[src/rtl/l0mdt_dataformats_svh.sv]
// rtl/l0mdt_dataformats_svh.sv - MTC2SL word layout, field offsets and arbiter state type
package l0mdt_dataformats_svh;

  localparam int MTC2SL_LEN       = 193;
  localparam int MTC2SL_DV_BIT    = 192;
  localparam int MTC2SL_SLCID_LSB = 157;
  localparam int MTC2SL_SLCID_W   = 3;
  localparam int MTC2SL_SLID_LSB  = 93;
  localparam int MTC2SL_SLID_W    = 6;

  // SLC common block occupies [159:99]; slcid sits at its top
  typedef struct packed {
    logic [MTC2SL_SLCID_W-1:0] slcid;
    logic [57:0]               rsvd;
  } slc_common_t;

  // SL trailer occupies [98:93]
  typedef struct packed {
    logic [MTC2SL_SLID_W-1:0] slid;
  } sl_trailer_t;

  typedef struct packed {
    logic        datavalid;   // [192]
    logic [31:0] mtc_hdr;     // [191:160]
    slc_common_t slc_common;  // [159:99]
    sl_trailer_t sl_trailer;  // [98:93]
    logic [92:0] body;        // [92:0]
  } mtc2sl_t;

  typedef enum logic {
    ST_RUN   = 1'b0,
    ST_FLUSH = 1'b1
  } arb_state_t;

endpackage

[src/rtl/mtc_link_arbiter_if.sv]
// rtl/mtc_link_arbiter_if.sv - candidate, config and link signals of the MTC link arbiter
interface mtc_link_arbiter_if
  import l0mdt_dataformats_svh::*;
#(
  parameter int N = 3
) ();

  mtc2sl_t [N-1:0] mtc_in;
  logic    [N-1:0] mtc_in_ready;
  logic            cfg_load;
  logic [5:0]      cfg_slid;
  logic [2:0]      cfg_slcid;
  mtc2sl_t         mtc2sl;
  logic            link_ready;
  logic            flushing;
  logic    [N-1:0] drop_ovf;
  logic    [N-1:0] drop_id;

  modport master (
    output mtc_in, cfg_load, cfg_slid, cfg_slcid, link_ready,
    input  mtc_in_ready, mtc2sl, flushing, drop_ovf, drop_id
  );

  modport slave (
    input  mtc_in, cfg_load, cfg_slid, cfg_slcid, link_ready,
    output mtc_in_ready, mtc2sl, flushing, drop_ovf, drop_id
  );

endinterface

[src/rtl/mtc_req_fifo.sv]
// rtl/mtc_req_fifo.sv - per-requester synchronous FIFO with full/empty flags and sync clear
module mtc_req_fifo #(
  parameter int W     = 193,
  parameter int DEPTH = 4
) (
  input  logic         clock,
  input  logic         rst,
  input  logic         clr,
  input  logic         push,
  input  logic [W-1:0] din,
  input  logic         pop,
  output logic [W-1:0] dout,
  output logic         full,
  output logic         empty
);

  localparam int AW = $clog2(DEPTH);

  logic [W-1:0] mem [DEPTH];
  logic [AW-1:0] wptr, rptr;
  logic [AW:0]   count;

  assign full  = (count == (AW+1)'(DEPTH));
  assign empty = (count == '0);
  // first-word fall-through: the head is visible while it waits for a grant
  assign dout  = mem[rptr];

  // pointer and occupancy tracking; push-while-full is legal when pop frees the head
  always_ff @(posedge clock or posedge rst) begin
    if (rst) begin
      wptr  <= '0;
      rptr  <= '0;
      count <= '0;
    end else if (clr) begin
      wptr  <= '0;
      rptr  <= '0;
      count <= '0;
    end else begin
      if (push) wptr <= wptr + 1'b1;
      if (pop)  rptr <= rptr + 1'b1;
      count <= count + (AW+1)'(push) - (AW+1)'(pop);
    end
  end

  // storage needs no reset; stale entries are never read past the pointers
  always_ff @(posedge clock) begin
    if (push && !clr) mem[wptr] <= din;
  end

endmodule

[src/rtl/mtc_link_arbiter.sv]
// rtl/mtc_link_arbiter.sv - round-robin MTC candidate arbiter for one MTC2SL link (option: MTC_ARB_STATS_EN)
module mtc_link_arbiter
  import l0mdt_dataformats_svh::*;
#(
  parameter int         c_NUM_REQ  = 3,
  parameter int         FIFO_DEPTH = 4,
  parameter logic [5:0] RST_SLID   = 6'd0,
  parameter logic [2:0] RST_SLCID  = 3'd0
) (
  input  logic clock,
  input  logic rst,
  mtc_link_arbiter_if.slave bus
`ifdef MTC_ARB_STATS_EN
  ,
  output logic [c_NUM_REQ-1:0][15:0] stat_grant_cnt,
  output logic [15:0]                stat_ovf_cnt,
  output logic [15:0]                stat_id_cnt
`endif
);

  localparam int PW = $clog2(c_NUM_REQ);

  arb_state_t state_q, state_d;
  logic [5:0] slid_q;
  logic [2:0] slcid_q;
  logic [PW-1:0] rr_q, rr_d;
  mtc2sl_t mtc2sl_q, mtc2sl_d;
  logic [c_NUM_REQ-1:0] drop_ovf_q, drop_id_q;

  mtc2sl_t fifo_dout [c_NUM_REQ];
  logic [c_NUM_REQ-1:0] full, empty, push, pop, id_ok, ovf_d, idm_d;
  logic grant_vld;
  logic [PW-1:0] grant_idx, idx;
  logic flush_now;

  // a cfg_load cycle already behaves as flush: no writes, no grants, FIFOs cleared
  assign flush_now = bus.cfg_load || (state_q == ST_FLUSH);

  assign bus.mtc2sl       = mtc2sl_q;
  assign bus.flushing     = (state_q == ST_FLUSH);
  assign bus.mtc_in_ready = {c_NUM_REQ{state_q == ST_RUN}} & ~full;
  assign bus.drop_ovf     = drop_ovf_q;
  assign bus.drop_id      = drop_id_q;

  for (genvar i = 0; i < c_NUM_REQ; i++) begin : g_fifo
    mtc_req_fifo #(.W(MTC2SL_LEN), .DEPTH(FIFO_DEPTH)) u_fifo (
      .clock (clock),
      .rst   (rst),
      .clr   (flush_now),
      .push  (push[i]),
      .din   (bus.mtc_in[i]),
      .pop   (pop[i]),
      .dout  (fifo_dout[i]),
      .full  (full[i]),
      .empty (empty[i])
    );
  end

  // input stage: identity filter, then write or classify the loss
  always_comb begin
    id_ok = '0;
    push  = '0;
    ovf_d = '0;
    idm_d = '0;
    for (int i = 0; i < c_NUM_REQ; i++) begin
      id_ok[i] = (bus.mtc_in[i][MTC2SL_SLCID_LSB +: MTC2SL_SLCID_W] == slcid_q) &&
                 (bus.mtc_in[i][MTC2SL_SLID_LSB +: MTC2SL_SLID_W] == slid_q);
      if (bus.mtc_in[i][MTC2SL_DV_BIT] && !flush_now) begin
        if (!id_ok[i])                   idm_d[i] = 1'b1;
        else if (full[i] && !pop[i])     ovf_d[i] = 1'b1;
        else                             push[i]  = 1'b1;
      end
    end
  end

  // round-robin search from the pointer and output-register load/hold/clear
  always_comb begin
    grant_vld = 1'b0;
    grant_idx = '0;
    idx       = '0;
    pop       = '0;
    rr_d      = rr_q;
    mtc2sl_d  = mtc2sl_q;
    for (int k = 0; k < c_NUM_REQ; k++) begin
      idx = PW'((int'(rr_q) + k) % c_NUM_REQ);
      if (!grant_vld && !empty[idx]) begin
        grant_vld = 1'b1;
        grant_idx = idx;
      end
    end
    if (flush_now) begin
      if (bus.link_ready) mtc2sl_d = '0;
    end else if (!mtc2sl_q.datavalid || bus.link_ready) begin
      if (grant_vld) begin
        mtc2sl_d       = fifo_dout[grant_idx];
        pop[grant_idx] = 1'b1;
        rr_d = (grant_idx == PW'(c_NUM_REQ - 1)) ? '0 : grant_idx + 1'b1;
      end else begin
        mtc2sl_d = '0;
      end
    end
  end

  // FSM next state: leave FLUSH on the edge that leaves the output register empty
  always_comb begin
    state_d = state_q;
    case (state_q)
      ST_RUN:   if (bus.cfg_load) state_d = ST_FLUSH;
      ST_FLUSH: if (!bus.cfg_load && (!mtc2sl_q.datavalid || bus.link_ready)) state_d = ST_RUN;
      default:  state_d = ST_RUN;
    endcase
  end

  // state, identity, pointer, output and drop-pulse registers
  always_ff @(posedge clock or posedge rst) begin
    if (rst) begin
      state_q    <= ST_RUN;
      slid_q     <= RST_SLID;
      slcid_q    <= RST_SLCID;
      rr_q       <= '0;
      mtc2sl_q   <= '0;
      drop_ovf_q <= '0;
      drop_id_q  <= '0;
    end else begin
      state_q <= state_d;
      if (bus.cfg_load) begin
        slid_q  <= bus.cfg_slid;
        slcid_q <= bus.cfg_slcid;
      end
      rr_q       <= rr_d;
      mtc2sl_q   <= mtc2sl_d;
      drop_ovf_q <= ovf_d;
      drop_id_q  <= idm_d;
    end
  end

`ifdef MTC_ARB_STATS_EN
  logic [16:0] ovf_sum, id_sum;
  assign ovf_sum = {1'b0, stat_ovf_cnt} + 17'($countones(ovf_d));
  assign id_sum  = {1'b0, stat_id_cnt}  + 17'($countones(idm_d));

  // saturating event counters, cleared on reconfiguration
  always_ff @(posedge clock or posedge rst) begin
    if (rst) begin
      stat_grant_cnt <= '0;
      stat_ovf_cnt   <= '0;
      stat_id_cnt    <= '0;
    end else if (bus.cfg_load) begin
      stat_grant_cnt <= '0;
      stat_ovf_cnt   <= '0;
      stat_id_cnt    <= '0;
    end else begin
      for (int i = 0; i < c_NUM_REQ; i++) begin
        if (pop[i] && stat_grant_cnt[i] != 16'hFFFF)
          stat_grant_cnt[i] <= stat_grant_cnt[i] + 16'd1;
      end
      stat_ovf_cnt <= ovf_sum[16] ? 16'hFFFF : ovf_sum[15:0];
      stat_id_cnt  <= id_sum[16]  ? 16'hFFFF : id_sum[15:0];
    end
  end
`endif

endmodule

[src/flat_wrapper.sv]
// flat-port wrapper written by rule: the top's interface ports become plain ports
module mtc_link_arbiter_flat import l0mdt_dataformats_svh::*;
#(
  parameter int         c_NUM_REQ  = 3,
  parameter int         FIFO_DEPTH = 4,
  parameter logic [5:0] RST_SLID   = 6'd0,
  parameter logic [2:0] RST_SLCID  = 3'd0
)
  (clock, rst, bus_mtc_in, bus_cfg_load, bus_cfg_slid, bus_cfg_slcid, bus_link_ready, bus_mtc_in_ready, bus_mtc2sl, bus_flushing, bus_drop_ovf, bus_drop_id);
  mtc_link_arbiter_if #(.N(3)) bus_i ();
  input  logic clock;
  input  logic rst;
  input wire logic [$bits(bus_i.mtc_in)-1:0] bus_mtc_in;
  input wire logic [$bits(bus_i.cfg_load)-1:0] bus_cfg_load;
  input wire logic [$bits(bus_i.cfg_slid)-1:0] bus_cfg_slid;
  input wire logic [$bits(bus_i.cfg_slcid)-1:0] bus_cfg_slcid;
  input wire logic [$bits(bus_i.link_ready)-1:0] bus_link_ready;
  output wire logic [$bits(bus_i.mtc_in_ready)-1:0] bus_mtc_in_ready;
  output wire logic [$bits(bus_i.mtc2sl)-1:0] bus_mtc2sl;
  output wire logic [$bits(bus_i.flushing)-1:0] bus_flushing;
  output wire logic [$bits(bus_i.drop_ovf)-1:0] bus_drop_ovf;
  output wire logic [$bits(bus_i.drop_id)-1:0] bus_drop_id;
  assign bus_i.mtc_in = bus_mtc_in;
  assign bus_i.cfg_load = bus_cfg_load;
  assign bus_i.cfg_slid = bus_cfg_slid;
  assign bus_i.cfg_slcid = bus_cfg_slcid;
  assign bus_i.link_ready = bus_link_ready;
  assign bus_mtc_in_ready = bus_i.mtc_in_ready;
  assign bus_mtc2sl = bus_i.mtc2sl;
  assign bus_flushing = bus_i.flushing;
  assign bus_drop_ovf = bus_i.drop_ovf;
  assign bus_drop_id = bus_i.drop_id;
  mtc_link_arbiter #(.c_NUM_REQ(c_NUM_REQ), .FIFO_DEPTH(FIFO_DEPTH), .RST_SLID(RST_SLID), .RST_SLCID(RST_SLCID)) u_core (.clock(clock), .rst(rst), .bus(bus_i));
endmodule
[config.mk]
export PLATFORM = asap7
export DESIGN_NAME = mtc_link_arbiter_flat
export DESIGN_NICKNAME = d
export VERILOG_FILES = /design/src/rtl/l0mdt_dataformats_svh.sv /design/src/rtl/mtc_link_arbiter_if.sv /design/src/rtl/mtc_req_fifo.sv /design/src/rtl/mtc_link_arbiter.sv /design/src/flat_wrapper.sv
export SDC_FILE = /design/constraint.sdc
export NUM_CORES = 2
export LEC_CHECK = 0
export BUFFER_PORTS_ARGS = -buffer_cell BUFx2_ASAP7_75t_R
export CORE_MARGIN = 0.5
export CORE_UTILIZATION = 58
export CORNER = TC
export CTS_CLUSTER_SIZE = 10
export DETAILED_ROUTE_END_ITERATION = 10
export HOLD_SLACK_MARGIN = 8.0
export PLACE_DENSITY = 0.86
export RECOVER_POWER = 50
export SETUP_SLACK_MARGIN = 15.0
export SLEW_MARGIN = 20
export SYNTH_ARGS = -nofsm -noshare
export SYNTH_HDL_FRONTEND = slang
export SYNTH_SLANG_ARGS = --single-unit
[constraint.sdc]
# times in ps, capacitances in fF
create_clock -name clock -period 780 [get_ports clock]
set_clock_uncertainty 5 [all_clocks]
set_input_delay 78 -clock clock [delete_from_list [all_inputs] [get_ports clock]]
set_output_delay 78 -clock clock [all_outputs]
set_load 2 [all_outputs]
[asap7_excerpts/config.mk]
# From asap7/config.mk (excerpt)
# A value set with ?= is a default, which the design's own settings replace.
export DONT_USE_CELLS          = *x1p*_ASAP7* *xp*_ASAP7*
export DONT_USE_CELLS          += SDF* ICG*
export MIN_ROUTING_LAYER       ?= M2
export MIN_CLK_ROUTING_LAYER   ?= M4
export MAX_ROUTING_LAYER       ?= M7
[asap7_excerpts/tech.lef]
# From asap7/lef/asap7_tech_1x_201209.lef (excerpt)
LAYER M2
  TYPE ROUTING ;
  DIRECTION HORIZONTAL ;
  WIDTH 0.018 ;
  PITCH 0.045 0.036 ;
END M2
LAYER M3
  TYPE ROUTING ;
  DIRECTION VERTICAL ;
  PITCH 0.036 ;
  WIDTH 0.018 ;
END M3
LAYER M4
  TYPE ROUTING ;
  DIRECTION HORIZONTAL ;
  PITCH 0.048 ;
  WIDTH 0.024 ;
END M4
LAYER M5
  TYPE ROUTING ;
  DIRECTION VERTICAL ;
  PITCH 0.048 ;
  WIDTH 0.024 ;
END M5
LAYER M6
  TYPE ROUTING ;
  DIRECTION HORIZONTAL ;
  PITCH 0.064 ;
  WIDTH 0.032 ;
END M6
LAYER M7
  TYPE ROUTING ;
  DIRECTION VERTICAL ;
  PITCH 0.064 ;
  WIDTH 0.032 ;
  TYPE ROUTING ;
  DIRECTION VERTICAL ;
END M7
# From asap7/lef/asap7sc7p5t_28_R_1x_220121a.lef (excerpt)
SITE asap7sc7p5t
  CLASS CORE ;
  SIZE 0.054 BY 0.270 ;
END asap7sc7p5t
[asap7_excerpts/setRC.tcl]
# From asap7/setRC.tcl (excerpt)
# Resistance in kohm and capacitance in fF, per um of wire. Final timing uses extracted values instead.
set_layer_rc -layer M2 -resistance 4.62311E-02 -capacitance 1.84542E-01
set_layer_rc -layer M3 -resistance 3.63251E-02 -capacitance 1.53955E-01
set_layer_rc -layer M4 -resistance 2.03083E-02 -capacitance 1.89434E-01
set_layer_rc -layer M5 -resistance 1.93005E-02 -capacitance 1.71593E-01
set_layer_rc -layer M6 -resistance 1.18619E-02 -capacitance 1.76146E-01
set_layer_rc -layer M7 -resistance 1.25311E-02 -capacitance 1.47030E-01
set_wire_rc -signal -resistance 3.23151E-02 -capacitance 1.73323E-01
set_wire_rc -clock -resistance 5.13971E-02 -capacitance 1.44549E-01
[asap7_excerpts/cells.lib]
/* Excerpt of the cell library that the flow read, with its values unchanged. It holds, for a
   selection of cell families, the type with the most total area after synthesis. Some cells of the
   worst setup path after synthesis are included. Delay tables are given for some arcs of that path.
   Where several tables fit an arc's edges, the slowest sets its delay; tables that set no delay on
   this path are left out. All files have the units and conditions of the first. Everything else is
   left out. */
/* asap7/lib/NLDM/asap7sc7p5t_AO_RVT_TT_nldm_211120.lib.gz */
library (asap7sc7p5t_AO_RVT_TT_nldm_211120) {
  delay_model : table_lookup;
  capacitive_load_unit (1,ff);
  leakage_power_unit : "1pW";
  time_unit : "1ps";
  voltage_unit : "1V";
  input_threshold_pct_fall : 50;
  input_threshold_pct_rise : 50;
  nom_temperature : 25;
  nom_voltage : 0.7;
  output_threshold_pct_fall : 50;
  output_threshold_pct_rise : 50;
  slew_lower_threshold_pct_fall : 10;
  slew_lower_threshold_pct_rise : 10;
  slew_upper_threshold_pct_fall : 90;
  slew_upper_threshold_pct_rise : 90;
  operating_conditions (PVT_0P7V_25C) {
    process : 1;
    temperature : 25;
    voltage : 0.7;
  }
  cell (AO21x1_ASAP7_75t_R) {
    area : 0.08748;
    leakage_power () {
      value : 121.333;
    }
    pin (Y) {
      direction : output;
      function : "(A1 * A2) + (B)";
    }
    pin (A1) {
      direction : input;
      capacitance : 0.556025;
    }
    pin (A2) {
      direction : input;
      capacitance : 0.57002;
    }
    pin (B) {
      direction : input;
      capacitance : 0.570737;
    }
  }
}
/* asap7/lib/NLDM/asap7sc7p5t_INVBUF_RVT_TT_nldm_220122.lib.gz */
library (asap7sc7p5t_INVBUF_RVT_TT_nldm_211120) {
  lu_table_template (delay_template_7x7_x1) {
    variable_1 : input_net_transition;
    variable_2 : total_output_net_capacitance;
  }
  cell (BUFx3_ASAP7_75t_R) {
    area : 0.08748;
    pin (Y) {
      direction : output;
      function : "A";
      timing () {
        related_pin : "A";
        timing_sense : positive_unate;
        timing_type : combinational;
        cell_fall (delay_template_7x7_x1) {
          index_1 ("5, 10, 20, 40, 80, 160, 320");
          index_2 ("1.44, 2.88, 5.76, 11.52, 23.04, 46.08, 92.16");
          values ( \
            "16.6395, 18.8667, 22.6254, 29.2754, 41.9648, 67.0208, 116.975", \
            "18.3329, 20.5664, 24.3236, 30.9962, 43.6936, 68.7655, 118.733", \
            "22.0225, 24.2364, 27.9728, 34.4761, 47.1618, 72.2073, 122.171", \
            "28.2286, 30.5576, 34.4179, 41.1153, 53.6814, 78.6843, 128.637", \
            "36.802, 39.3076, 43.3931, 50.3196, 63.009, 88.0221, 137.98", \
            "48.5232, 51.374, 55.7983, 62.9923, 75.8811, 100.929, 150.946", \
            "64.3952, 67.6884, 72.6856, 80.5673, 93.6845, 118.575, 168.232" \
          );
        }
      }
    }
    pin (A) {
      direction : input;
      capacitance : 0.62959;
    }
  }
}
/* asap7/lib/NLDM/asap7sc7p5t_OA_RVT_TT_nldm_211120.lib.gz */
library (asap7sc7p5t_OA_RVT_TT_nldm_211120) {
  lu_table_template (delay_template_7x7_x1) {
    variable_1 : input_net_transition;
    variable_2 : total_output_net_capacitance;
  }
  cell (OA21x2_ASAP7_75t_R) {
    area : 0.10206;
    pin (Y) {
      direction : output;
      function : "(A1 * B) + (A2 * B)";
      timing () {
        related_pin : "B";
        timing_sense : positive_unate;
        timing_type : combinational;
        when : "(A1 * !A2)";
        cell_rise (delay_template_7x7_x1) {
          index_1 ("5, 10, 20, 40, 80, 160, 320");
          index_2 ("1.44, 2.88, 5.76, 11.52, 23.04, 46.08, 92.16");
          values ( \
            "21.7928, 25.4705, 31.8497, 43.6419, 66.6094, 112.272, 203.448", \
            "22.9436, 26.6196, 33.0126, 44.8115, 67.7867, 113.45, 204.626", \
            "25.2324, 28.9025, 35.2839, 47.0827, 70.0692, 115.737, 206.917", \
            "29.2952, 33.0099, 39.4472, 51.2875, 74.2873, 119.955, 211.137", \
            "35.3927, 39.2085, 45.718, 57.6294, 80.7269, 126.425, 217.599", \
            "43.9124, 47.909, 54.5765, 66.5786, 89.7647, 135.739, 226.766", \
            "55.1543, 59.5648, 66.5564, 78.8002, 101.9, 147.681, 239.123" \
          );
        }
      }
    }
    pin (A1) {
      direction : input;
      capacitance : 0.554684;
    }
    pin (A2) {
      direction : input;
      capacitance : 0.584891;
    }
    pin (B) {
      direction : input;
      capacitance : 0.572654;
    }
  }
}
/* asap7/lib/NLDM/asap7sc7p5t_SEQ_RVT_TT_nldm_220123.lib */
library (asap7sc7p5t_SEQ_RVT_TT_nldm_220123) {
  cell (DFFHQNx1_ASAP7_75t_R) {
    area : 0.2916;
    leakage_power () {
      value : 229.737;
    }
    pin (QN) {
      direction : output;
      function : "IQN";
    }
    pin (CLK) {
      direction : input;
      capacitance : 0.474736;
    }
    pin (D) {
      direction : input;
      capacitance : 0.558822;
    }
    ff (IQN,IQNN) {
      clocked_on : "CLK";
      next_state : "!D";
    }
  }
}
/* asap7/lib/NLDM/asap7sc7p5t_SIMPLE_RVT_TT_nldm_211120.lib.gz */
library (asap7sc7p5t_SIMPLE_RVT_TT_nldm_211120) {
  lu_table_template (delay_template_7x7_x1) {
    variable_1 : input_net_transition;
    variable_2 : total_output_net_capacitance;
  }
  cell (NAND2x1_ASAP7_75t_R) {
    area : 0.08748;
    leakage_power () {
      value : 91.2355;
    }
    pin (Y) {
      direction : output;
      function : "(!A) + (!B)";
    }
    pin (A) {
      direction : input;
      capacitance : 0.990183;
    }
    pin (B) {
      direction : input;
      capacitance : 0.990331;
    }
  }
  cell (NOR2x1_ASAP7_75t_R) {
    area : 0.08748;
    leakage_power () {
      value : 82.0628;
    }
    pin (Y) {
      direction : output;
      function : "(!A * !B)";
    }
    pin (A) {
      direction : input;
      capacitance : 1.00136;
    }
    pin (B) {
      direction : input;
      capacitance : 1.01718;
    }
  }
  cell (OR4x1_ASAP7_75t_R) {
    area : 0.10206;
    pin (Y) {
      direction : output;
      function : "(A) + (B) + (C) + (D)";
      timing () {
        related_pin : "D";
        timing_sense : positive_unate;
        timing_type : combinational;
        cell_fall (delay_template_7x7_x1) {
          index_1 ("5, 10, 20, 40, 80, 160, 320");
          index_2 ("0.72, 1.44, 2.88, 5.76, 11.52, 23.04, 46.08");
          values ( \
            "36.674, 40.7448, 47.3437, 58.3922, 78.1093, 115.792, 190.54", \
            "37.6846, 41.7428, 48.3407, 59.393, 79.099, 116.809, 191.546", \
            "39.549, 43.6281, 50.2253, 61.2706, 80.98, 118.685, 193.412", \
            "42.9612, 47.0284, 53.5922, 64.6341, 84.3385, 122.039, 196.768", \
            "47.8582, 52.0525, 58.8766, 70.0989, 89.9795, 127.712, 202.461", \
            "54.7942, 59.236, 66.3184, 77.8726, 98.0583, 136.125, 210.858", \
            "65.7483, 70.5089, 78.165, 90.1969, 110.737, 148.931, 224.166" \
          );
        }
      }
    }
    pin (A) {
      direction : input;
      capacitance : 0.596175;
    }
    pin (B) {
      direction : input;
      capacitance : 0.551855;
    }
    pin (C) {
      direction : input;
      capacitance : 0.547777;
    }
    pin (D) {
      direction : input;
      capacitance : 0.567232;
    }
  }
}
Yosys cells after proc, flatten, opt, wreduce, memory -nomap -nowiden
Memories as Yosys holds them, arrays and structs flattened.
Cells that the tools add are included.

word-level totals
  register bits after elaboration = 232
  memories = 3
  bits in writable memories = 2,316

memory list
  memory                       depth  bits a word  rd ports  clocked after Yosys merged registers in  wr ports  RTL line            source
  u_core.g_fifo[0].u_fifo.mem  4      193          1         0                                        1         mtc_req_fifo.sv:19  logic [W-1:0] mem [DEPTH];
  u_core.g_fifo[1].u_fifo.mem  4      193          1         0                                        1         mtc_req_fifo.sv:19
  u_core.g_fifo[2].u_fifo.mem  4      193          1         0                                        1         mtc_req_fifo.sv:19

operators by class
  equality and inequality tests = 11
  add/sub/neg operators = 15
  bitwise logic cells = 5
  reductions and logical operators = 39
  div/mod/pow operators = 3
  order comparisons = 6
  muxes and demuxes = 73

operators with widths
  kind                   number
  $mux 193               6
  $bmux 193 s2           1
  $mod 32x3->32 const B  2
  $mux 1                 39
  $mod 3x3->32 const B   1
  $mux 2                 16
  $eq 6x6->1             3
  $mux 3                 6
  $logic_and 1x1->1      16
  $add 2x1->2 const B    7
  $reduce_bool 2->1      7
  $lt 2x3->1 const B     4
  $add 3x1->3            3
  $eq 3x3->1             3
  $eq 3x3->1 const B     3
  $logic_not 1->1        9
  $logic_not 3->1        3
  $sub 3x1->3            3
  $bmux 1 s2             3
  $add 2x1->3 const B    1
  $add 2x2->3 const B    1
  $and 3x3->3            1
  $ge 3x3->1 const B     1
  $not 2->3              1
  other kinds (10)       12

Longest topological paths before layout
  depth in word-level cells = 25
  gate-level depth with buffers = 10
  gate-level depth less buffers = 6

By module
From an unflattened synthesis, not the netlist that was laid out.

unflattened totals
  cells, all modules = 15,198
  area total of the unflattened synthesis = 1,870.920 µm²

by module, submodules not included
  module                                   area an instance (µm²)  seq. area each (µm²)  times used  cells each
  mtc_req_fifo at u_core.g_fifo[0].u_fifo  562.424                 227.769               1           4,650
  mtc_req_fifo at u_core.g_fifo[2].u_fifo  561.622                 227.769               1           4,650
  mtc_req_fifo at u_core.g_fifo[1].u_fifo  561.534                 227.769               1           4,650
  mtc_link_arbiter                         185.341                 79.986                1           1,248

Worst setup path after synthesis
No wires, ideal clock.

  path type = input to register
  start = in bus_mtc_in[157]
  end = mem u_core.g_fifo[0].u_fifo.mem[0][183]
  setup slack = 389.3 ps
  buffers on the path = 4
  data required time = 757.5 ps
  library setup time = 17.5 ps
  data arrival time = 368.2 ps
  stages = 10
  cells stage by stage = BUFx3 AO22x1 OR5x1 OR4x1 OR4x1 BUFx3 BUFx6f BUFx6f NAND2x1 OA21x2

between the ends
  cells in the longest elaborated chain, start to end = 7

RTL lines
  element                       RTL line                source
  from (decl)                   flat_wrapper.sv:13      input wire logic [$bits(bus_i.mtc_in)-1:0] bus_mtc_in;
  $eq 3x3->1                    mtc_link_arbiter.sv:66  id_ok[i] = (bus.mtc_in[i][MTC2SL_SLCID_LSB +: MTC2SL_SLCID_W] == slcid_q) &&
  $logic_and 1x1->1             mtc_link_arbiter.sv:66
  $mux 1                        mtc_link_arbiter.sv:69  if (!id_ok[i]) idm_d[i] = 1'b1;
  $mux 1                        mtc_link_arbiter.sv:68  if (bus.mtc_in[i][MTC2SL_DV_BIT] && !flush_now) begin
  $logic_and 1x1->1             mtc_req_fifo.sv:47      if (push && !clr) mem[wptr] <= din;
  $mux 1                        mtc_req_fifo.sv:47
  $mux 1 (not written as such)  mtc_req_fifo.sv:47
  to (decl)                     mtc_req_fifo.sv:19

Every way passes these cells.

Final worst setup path
  start = reg u_core.g_fifo[0].u_fifo.rptr[0]
  end = reg u_core.mtc2sl_q (netlist bit u_core.bus.mtc2sl[140])

between the ends
  cells in the longest elaborated chain, start to end = 7

RTL lines
  element                                      RTL line                 source
  from (decl)                                  mtc_req_fifo.sv:20       logic [AW-1:0] wptr, rptr;
  from (signal assigned)                       mtc_req_fifo.sv:40       if (pop) rptr <= rptr + 1'b1;
  $mem_v2 4x193                                -
  $bmux 193 s2                                 mtc_link_arbiter.sv:95   mtc2sl_d = fifo_dout[grant_idx];
  $mux 193 (not written as such) (2 in a row)  mtc_link_arbiter.sv:95
  $mux 193                                     mtc_link_arbiter.sv:94   if (grant_vld) begin
  $mux 193                                     mtc_link_arbiter.sv:93   end else if (!mtc2sl_q.datavalid || bus.link_ready) begin
  $mux 193                                     mtc_link_arbiter.sv:91   if (flush_now) begin
  to (signal assigned)                         mtc_link_arbiter.sv:131  mtc2sl_q <= mtc2sl_d;
  to (decl)                                    mtc_link_arbiter.sv:27   mtc2sl_t mtc2sl_q, mtc2sl_d;

Every way passes these cells. The select of a mux whose other input is x is not followed.
A chain may end at the register's enable or synchronous reset.

Cells and area after synthesis, for the excerpt's cell types
cells by type
  cell                           number  area (µm²)
  DFFHQNx1                       2,316   675.346
  AO21x1                         2,312   202.254
  NOR2x1                         1,931   168.924
  NAND2x1                        1,575   137.781
  OA21x2                         784     80.015
  BUFx3                          167     14.609
  OR4x1                          10      1.021
  types not in the excerpt (30)  4,006   402.029
  all cells                      13,101  1,681.978

Cell delays on the worst setup path before layout
No wires, ideal clock.

launch
  path type = input to register
  arrival at the input port = 78.0 ps

arc by arc
  cell     arc    edge in and out  slew at the input (ps)  load capacitance (fF)  cell delay (ps)
  BUFx3    A->Y   fall->fall       0.0                     5.36                   20.4
  AO22x1   B1->Y  fall->fall       16.6                    0.51                   27.3
  OR5x1    E->Y   fall->fall       9.9                     1.12                   49.0
  OR4x1    D->Y   fall->fall       19.2                    1.56                   44.0
  OR4x1    D->Y   fall->fall       20.0                    0.63                   39.0
  BUFx3    A->Y   fall->fall       13.5                    6.41                   26.4
  BUFx6f   A->Y   fall->fall       18.9                    9.74                   25.7
  BUFx6f   A->Y   fall->fall       15.8                    9.90                   24.7
  NAND2x1  B->Y   fall->rise       16.0                    0.57                   11.4
  OA21x2   B->Y   rise->rise       16.8                    0.56                   22.3

at the end point
  data arrival time = 368.2 ps
  data required time = 757.5 ps
  setup slack = 389.3 ps

==> impl_metrics.json <==
{
  "yosysTopAreaCellShare": 0.402,
  "clock-sinks": 2548,
  "ir_drop_v": 0.00407,
  "yosysSeqAreaShare": 0.454,
  "num_io_pins": 795,
  "drt-total-wl_um": 49500,
  "synthArstFlopShare": 0.0911,
  "power_density_nw_per_um2": 4830,
  "arrival_ps": 885,
  "syn_inst": 13100,
  "vias": 138000,
  "drive_gt1_frac": 0.366,
  "yosysWarnings": 1,
  "die_y_um": 54.9,
  "place.gp.congestion": 0.593,
  "cts_setup_buffers": 0,
  "p_int_mw": 7.88,
  "status": "complete, but fails checks",
  "cts_tree": "done",
  "critPathMaxFanout": 162,
  "grt_max_degree": 163,
  "wl_m2_um": 13900,
  "avgSynthCellArea_um2": 0.128,
  "comb_power_share": 0.050,
  "yosysMostFrequentCell": "DFFHQNx1",
  "cp_slowest_cell": "OA211x2",
  "ys.flop_type": "DFFHQNx1",
  "drt_iter0_markers": 3639,
  "fmax_ghz": 1.30,
  "fin_crit_ps": 771,
  "path_cells": "INVx4, BUFx10, OA211x2, OR3x1, OA211x2, AO221x1",
  "clkSlewWorstSetupHoldPaths_ps": 12,
  "period_share": 0.989,
  "crit_family": "compound AO/OA/AOI/OAI gates",
  "hold_violations": 0,
  "io_buffers": 794,
  "critPathKind": "reg2reg",
  "crit_top_cell": "OA211x2",
  "min_path_type": "in2reg",
  "via_per_inst": 8.08,
  "end_kind": "flop",
  "cts.htree.levels": 5,
  "finalSetupTns_ps": 0,
  "tightest_slew_ps": 617,
  "die_area_um2": 3010,
  "finalSetupViolCount": 0,
  "grt_pass1_wl_um": 72200,
  "chipWidth_um": 54.9,
  "wl_per_cell_um": 2.89,
  "critPathLaunchType": "flop",
  "yosysUniqueCellTypes": 37,
  "numCtsBuffers": 292,
  "synth_seq_cells": 2548,
  "synthesis.area_um2": 1680,
  "core_area_um2": 2890,
  "cts_max_path_buffers": 4,
  "track_usage": 0.188,
  "violations": "max-capacitance violations, max-slew violations",
  "antennaDiodeCount": 0,
  "dp_hpwl_um": 26000,
  "maxCapViolations": 3,
  "dr_wl_m4_um": 7910,
  "power_mw": 9.90,
  "relSlewSlack": -0.928,
  "rsz0062_at_grt": "no",
  "worst_ep_required_time_ps": 893,
  "clockRootBuffer": "BUFx16f",
  "p_leak_nw": 2170,
  "drtAntennaViolNets": 0,
  "p_clk_frac": 0.563,
  "p_sw_frac": 0.204,
  "synth.top_cells.by_area": "DFFHQNx1 (40%), AO21x1 (12%), NOR2x1 (10%), NAND2x1 (8.2%), OA211x2 (6.7%)",
  "insertion_delay_ps": 133,
  "drv_slew": 1162,
  "initial_core_util": 0.582,
  "ys_top_cells_by_count": "DFFHQNx1 (2316), AO21x1 (2312), NOR2x1 (1931)",
  "path_buf_inv": 2,
  "p_switching_mw": 2.02,
  "layout.nets": 17000,
  "pwr-share-seq": 0.387,
  "nFillCells": 10100,
  "yosysTopAreaCell": "DFFHQNx1",
  "m3WireLength_um": 24900,
  "cpPeakStageDelay_ps": 166,
  "syn2layout_area_growth_pct": 21.7,
  "drt_pre_antenna_iters": 6,
  "drc": 0,
  "gr-total-overflow": 0,
  "std_cell_rows": 199,
  "grt_pass1_vias": 127000
}
[cell type report]
class | count | area, um2 | area share
Clock inverter | 25 | 9.42 | 0.00460
Sequential cell | 2548 | 763 | 0.373
Inverter | 1386 | 60.8 | 0.0297
Tie cell | 232 | 10.1 | 0.00496
Timing Repair Buffer | 3781 | 286 | 0.139
Multi-Input combinational cell | 8136 | 768 | 0.375
Clock buffer | 408 | 133 | 0.0648
Tap cell | 599 | 17.5 | 0.00853
[worst min-delay path, delay by kind of cell]
kind,cells,cell delay (ps)
buffers and inverters,4,71
AO/OA/AOI/OAI,1,21
[layout by cell type, fill, tap and decap left out, types with 36 or more instances in the layout]
cell type / synthesis / layout
BUFx6f: 130 / 41
NOR2x1: 1931 / 1931
OR3x1: 210 / 211
DFFASRHQNx1: 232 / 232
TIEHIx1: 1 / 232
DFFHQNx1: 2316 / 2316
AO221x1: 194 / 194
NAND2x1: 1575 / 1575
OA21x2: 784 / 784
OA211x2: 972 / 972
INVx1: 1386 / 1383
AO21x1: 2312 / 2312
BUFx3: 167 / 77
BUFx16f: 0 / 36
BUFx24: 0 / 270
BUFx2: 708 / 3753
[registers in the layout, summed over array words and instances, names as in the netlist]
signal	count
u_core.slid_q	6
u_core.g_fifo.u_fifo.mem	2316
u_core.slcid_q	3
u_core.g_fifo.u_fifo.rptr	6
u_core.bus.drop_id	3
u_core.g_fifo.u_fifo.wptr	6
u_core.bus.drop_ovf	3
u_core.bus.mtc2sl	193
u_core.bus.flushing	1
u_core.g_fifo.u_fifo.count	9
u_core.rr_q	2
[logic make-up after synthesis]
group,synth area share
xor gates and xnor gates,0.00334
buffers and inverters,0.0894
and+or+nand+nor,0.199
other,0.0000260
AOI/OAI and AO/OA,0.254
DFF,0.454
[power groups by stage]
stage	Clock (mW)	Sequential (mW)	Combinational, mW
global placement	0	3.92	0.273
floorplan	0	3.91	0.163
CTS	5.52	3.83	0.479
global route	5.68	3.82	0.513
finish	5.57	3.83	0.499
detailed placement	0	3.92	0.275
[through the flow]
stage                     instance area, um2  std cells  setup WS (ps)  hold WS, ps   util
after floorplan                         1690      13300           58.4         44.4      -
after global placement                  1710      13900            191         45.7  0.591
after detailed placement                1710      13900            222         45.8  0.591
after CTS                               2050      17100            209         8.01  0.709
after global routing                    2050      17100           42.2         18.0  0.709
final                                   2050      17100           8.70         27.8  0.709
[worst paths after layout]
kind | start | endpoint | slack [ps] | depth (start not counted)
setup / recovery | u_core.g_fifo[0].u_fifo.rptr[0] | u_core.bus.mtc2sl[140] | 9 | 6
hold / removal | bus_mtc_in[440] | u_core.g_fifo[2].u_fifo.mem[2][54] | 28 | 5
setup reg to reg | u_core.g_fifo[0].u_fifo.rptr[0] | u_core.bus.mtc2sl[140] | 9 | 6
hold reg to reg | u_core.g_fifo[0].u_fifo.mem[3][192] | u_core.g_fifo[0].u_fifo.mem[3][192] | 47 | 1
max in group asynchronous | rst | u_core.bus.mtc2sl[13] | 402 | 7
min in group asynchronous | rst | u_core.bus.mtc2sl[65] | 66 | 6
[what timing repair did]
item,CTS,global route
hold buffers,2722,0
gates resized for setup,0,0
endpoints found under the hold margin,2368,0
[metal layers]
metal,GRT usage,part of all wire
M4,0.0500,0.16
M3,0.404,0.50
M6,0.0000613,0.00032
M7,0.000546,0.00032
M2,0.398,0.28
M5,0.0644,0.056
Note: power is estimated with default switching activity, not from simulation.
